<file path="src/rtl/tc_serial_pkg.sv">
// Shared types and constants for the TC serial link blocks.
package tc_serial_pkg;

  localparam int TC_WORD_W = 32;

  typedef enum logic [0:0] {
    ST_IDLE  = 1'b0,
    ST_SHIFT = 1'b1
  } state_e;

  // Bit-counter width able to hold frame_len-1 down to zero, with one spare code.
  function automatic int cnt_width(input int frame_len);
    return $clog2(frame_len + 1);
  endfunction

endpackage

</file>
<file path="src/rtl/piso_hold_buf.sv">
// One-entry valid/ready holding register that lets the next word wait while
// the current frame shifts out.
module piso_hold_buf
  import tc_serial_pkg::*;
#(
  parameter int DATA_W = TC_WORD_W
) (
  input  logic              clk_out,
  input  logic              reset,
  input  logic              wr_en,
  input  logic [DATA_W-1:0] wr_data,
  input  logic              rd_en,
  output logic [DATA_W-1:0] data,
  output logic              full,
  output logic              ready
);

  assign ready = !full;

  // A write alongside a read keeps the entry occupied with the new word.
  always_ff @(posedge clk_out) begin
    if (reset) begin
      full <= 1'b0;
    end else if (wr_en) begin
      full <= 1'b1;
    end else if (rd_en) begin
      full <= 1'b0;
    end
  end

  // NOTE: the payload register is deliberately left without reset; full alone qualifies it.
  always_ff @(posedge clk_out) begin
    if (wr_en) begin
      data <= wr_data;
    end
  end

endmodule

</file>
<file path="src/rtl/piso_stream_serializer.sv">
// Parallel-in/serial-out shifter with valid/ready load and serial framing.
// Define PISO_PARITY_EN to append an even-parity bit to every frame.
module piso_stream_serializer
  import tc_serial_pkg::*;
#(
  parameter int DATA_W     = TC_WORD_W,
  parameter bit MSB_FIRST  = 1'b1,
  parameter bit IDLE_LEVEL = 1'b0
) (
  input  logic              clk_out,
  input  logic              reset,
  input  logic [DATA_W-1:0] din,
  input  logic              din_valid,
  output logic              din_ready,
  output logic              dout,
  output logic              dout_valid,
  output logic              dout_first,
  output logic              dout_last,
  output logic              busy
);

`ifdef PISO_PARITY_EN
  localparam int FRAME_LEN = DATA_W + 1;
`else
  localparam int FRAME_LEN = DATA_W;
`endif
  localparam int              CNT_W   = cnt_width(FRAME_LEN);
  localparam logic [CNT_W-1:0] CNT_TOP = CNT_W'(FRAME_LEN - 1);

  state_e              state;
  logic [DATA_W-1:0]   shreg;
  logic [CNT_W-1:0]    bitcnt;
  logic [DATA_W-1:0]   hold_data;
  logic                hold_full;
  logic                hold_ready;

  logic                shifting;
  logic                last_bit;
  logic                accept;
  logic                hold_wr;
  logic                hold_rd;
  logic                load_en;
  logic [DATA_W-1:0]   load_word;
  logic                data_bit;
  logic                ser_bit;

  assign shifting  = (state == ST_SHIFT);
  assign last_bit  = shifting && (bitcnt == '0);
  assign din_ready = hold_ready;
  assign accept    = din_valid && hold_ready;

  // Mid-frame words park in the buffer; on the last bit an empty buffer is bypassed.
  assign hold_wr   = accept && shifting && (!last_bit || hold_full);
  assign hold_rd   = last_bit && hold_full;
  assign load_en   = (!shifting && accept) || (last_bit && (hold_full || accept));
  assign load_word = hold_rd ? hold_data : din;

  piso_hold_buf #(
    .DATA_W (DATA_W)
  ) u_hold (
    .clk_out (clk_out),
    .reset   (reset),
    .wr_en   (hold_wr),
    .wr_data (din),
    .rd_en   (hold_rd),
    .data    (hold_data),
    .full    (hold_full),
    .ready   (hold_ready)
  );

  // NOTE: state registers use non-blocking assignments so every flop samples pre-edge values.
  always_ff @(posedge clk_out) begin
    if (reset) begin
      state  <= ST_IDLE;
      shreg  <= '0;
      bitcnt <= '0;
    end else if (load_en) begin
      state  <= ST_SHIFT;
      shreg  <= load_word;
      bitcnt <= CNT_TOP;
    end else if (last_bit) begin
      state  <= ST_IDLE;
    end else if (shifting) begin
      shreg  <= MSB_FIRST ? {shreg[DATA_W-2:0], 1'b0} : {1'b0, shreg[DATA_W-1:1]};
      bitcnt <= bitcnt - CNT_W'(1);
    end
  end

  assign data_bit = MSB_FIRST ? shreg[DATA_W-1] : shreg[0];

`ifdef PISO_PARITY_EN
  logic parity_q;

  // Parity is captured with the word so the shift register can drain freely.
  always_ff @(posedge clk_out) begin
    if (reset) begin
      parity_q <= 1'b0;
    end else if (load_en) begin
      parity_q <= ^load_word;
    end
  end

  assign ser_bit = (bitcnt == '0) ? parity_q : data_bit;
`else
  assign ser_bit = data_bit;
`endif

  assign dout       = shifting ? ser_bit : IDLE_LEVEL;
  assign dout_valid = shifting;
  assign dout_first = shifting && (bitcnt == CNT_TOP);
  assign dout_last  = last_bit;
  assign busy       = shifting || hold_full;

endmodule

</file>
<file path="config.mk">
export PLATFORM = asap7
export DESIGN_NAME = piso_stream_serializer
export DESIGN_NICKNAME = d
export VERILOG_FILES = /design/src/rtl/tc_serial_pkg.sv /design/src/rtl/piso_hold_buf.sv /design/src/rtl/piso_stream_serializer.sv
export SDC_FILE = /design/constraint.sdc
export NUM_CORES = 1
export LEC_CHECK = 0
export ABC_AREA = 1
export BUFFER_PORTS_ARGS = -buffer_cell BUFx2_ASAP7_75t_R
export CORE_MARGIN = 1
export CORE_UTILIZATION = 40
export CORNER = BC
export DETAILED_ROUTE_END_ITERATION = 8
export PLACE_DENSITY = 0.61
export SYNTH_ARGS = -nofsm -noshare
export SYNTH_HDL_FRONTEND = slang
export SYNTH_SLANG_ARGS = --single-unit
</file>
<file path="constraint.sdc">
# times in ps, capacitances in fF
create_clock -name clk_out -period 230 [get_ports clk_out]
set_input_delay 46 -clock clk_out [delete_from_list [all_inputs] [get_ports clk_out]]
set_output_delay 46 -clock clk_out [all_outputs]
set_load 2 [all_outputs]
</file>
==> impl_results.md <==
* Setup-violating endpoint count in the final report at 0
* Clock Path Buffers at 2
* Initial core utilization at 41.2%
* Share of layout cells above drive strength 1 at 23.2%
* WP data arrival at 174 ps
* WL final at 1060 µm
* Data required, critical path at 184 ps
* Compound-gate portion of the synthesized area at 25.6%
* Final cycle utilization of the critical path at 95.5%
* Post-synthesis sequential area ratio at 36.9%
* Clock sink count at 72
* Clock root cell: BUFx4
* Slew margin rel. at 71.6%
* Total CTS buffers at 9
* Leakage at 37.5 nW
* Outcome: complete, no violations
* Syn_nets at 508
* Mapped Area at 56.9 µm²
* CP max FO at 5
* R2R Path Start: bitcnt[1]$_SDFFE_PP0P_
* PD cells at 22,100 nW/µm²
* Flops & latches, synth at 72
* Area leader, netlist: DFFHQNx1
* M4 wire length at 74 µm
* M3 WL at 485 µm
* Clock Latency Late Sink at 47 ps
* Final Hold Viols at 0
* Syn Area/Cell at 0.120 µm²
* First-pass GRT wire length at 1750 µm
* Worst-margin pin slew at 91.0 ps
* Vias in the first global route at 3,731
* CTS HTree Levels at 3
* Most frequent cells after synthesis: DFFHQNx1 (72), INVx1 (71), NAND2x1 (66)
* Cell row count at 43
* Most frequent cell after synthesis: DFFHQNx1
* Port bufs at 40
* GRT Util Overall at 7.10%
* M2 Wirelength at 460 µm
* Worst Hold Launch: din[25]
* Top-area cell type share of the netlist area at 36.9%
* CTS tree: built
* Vias at 3,918
* Largest net degree at the start of global routing at 41
* Fin util at 46.5%
* DR pass1 iterations at 3
* Hold_buf cts at 0
* Setup crit start kind: flop
* Clock transition at path regs at 17 ps
* Die area at 194 µm²
* RSZ-0062 raised after global routing: false
* Simple-gate share of the synthesized area at 26.8%
* Ant. Diodes at 0
* Hold crit path type: input port to flop
* Max IR drop VDD at 0.00610 V
* Crit path kind: flop to output port
* Fillers at 737
* Area contributors post-synth: DFFHQNx1 (37%), NAND2x1 (10%), OAI21x1 (7.6%)
* Post-DP HPWL at 712 µm
* GP Congestion at 0.506
* NumNets Final at 551
* DIE WIDTH at 13.9 µm
* Largest family of logic cells by synthesized area: simple AND/OR/NAND/NOR gates
* DR WL/cell at 1.75 µm
* Final Max Tran Viols at 0
* Async SR Flop Fraction at 0%
* Gr ovfl total at 0
* Fmax at 4550 MHz
* Die height at 13.9 µm
* Detail Route Antenna Nets at 0
* DRC at 0
* Core area at 138 µm²
* Post-DR vias/cell at 6.45
* Xor/xnor share of the synthesized area at 0.564%
* Most used DFF post-synth: DFFHQNx1
* CP Capture Type: output port
* YS warnings at 1
* Adder-Cell Fraction of Synth Area at 0%
* Io pins at 41
* Worst Setup SP: bitcnt[0]$_SDFFE_PP0P_
* Min Clock Period, post-route at 220 ps
* Power Total at 1.42 mW
* Initial DRC Count at 45
* Syn-to-layout area delta at 12.8%
* Skew final at 2.51 ps
* Mapped Cells at 473
* Synth unique cells at 26
* Max cap viols at 0
-- power by group --
part | switching [mW] | internal (mW)
Clock | 0.168 | 0.185
Sequential | 0.0393 | 0.631
Combinational | 0.232 | 0.161
-- repair_timing --
item                       4_1_cts  5_1_grt
setup endpoints to repair        1        4
gates resized for setup          1        1
setup buffers                    2        1
pin swaps                        0        0
-- flip-flops by register name, indices dropped and copies added (netlist names) --
signal       count
u_hold.full      1
dout_valid       1
u_hold.data     32
shreg           32
bitcnt           6
-- cell usage in the layout (no fill, tap or decap), types with 5 or more instances in the layout --
cell type and count:
AND2x2 24, AND3x1 33, AO21x1 37, AOI211x1 13
AOI21x1 33, BUFx2 42, BUFx3 19, BUFx4 9
BUFx6f 5, DFFHQNx1 71, INVx1 70, NAND2x1 65
NOR2x1 13, OAI21x1 37, OR4x1 22
-- cells by family after synthesis --
kind of cell	after synthesis
simple gates	166
compound gates	127
buf+inv	106
flops	72
xor+xnor	2
-- worst paths after layout --
kind                                                to  slack [ps]  cells after the start
worst max-delay path                         dout_last          10                      5
worst min-delay path            shreg[25]$_SDFFE_PP0P_          17                      3
worst max register to register  shreg[17]$_SDFFE_PP0P_          11                      8
worst min register to register  shreg[20]$_SDFFE_PP0P_          42                      2
-- area by class of cell --
type | instances | area [µm²] | area share (%)
timing repair buffer | 64 | 5.31 | 8.27
multi-input combinational | 295 | 30.2 | 47.0
clock buffer | 15 | 1.76 | 2.75
tap | 86 | 2.51 | 3.91
clock inverter | 1 | 0.0729 | 0.114
sequential | 72 | 21.0 | 32.8
inverter | 74 | 3.31 | 5.16
-- routing by layer --
metal	part of all wire, %	GRT usage, %	vias up
M6	0	0	0
M1	-	-	1628
M4	7.0	1.99	37
M5	3.9	3.19	0
M7	0	0	-
M3	46	12.9	149
M2	43	16.8	2104
-- critical path, cell delays in order (launching register included) --
cell and delay [ps]:
DFFHQNx2 47, NAND2x2 16, NOR2x2 17, NAND2x2 15, INVx2 11, BUFx2 18
-- per-stage QoR --
| stage | instance area [µm²] | hold WS (ps) | instances | setup TNS (ps) | setup WS (ps) |
|---|---|---|---|---|---|
| final | 64.1 | 16.7 | 607 | 0 | 10.3 |
| after global placement | 62.0 | 43.0 | 588 | 0 | 3.00 |
| after floorplan | 57.0 | 42.1 | 473 | 0 | 0.394 |
| after detailed placement | 62.0 | 43.9 | 588 | -1.12 | -0.474 |
| after CTS | 64.0 | 14.9 | 606 | 0 | 2.81 |
| after global routing | 64.1 | 14.0 | 607 | 0 | 2.61 |
Power figures use the tool's default switching activity.
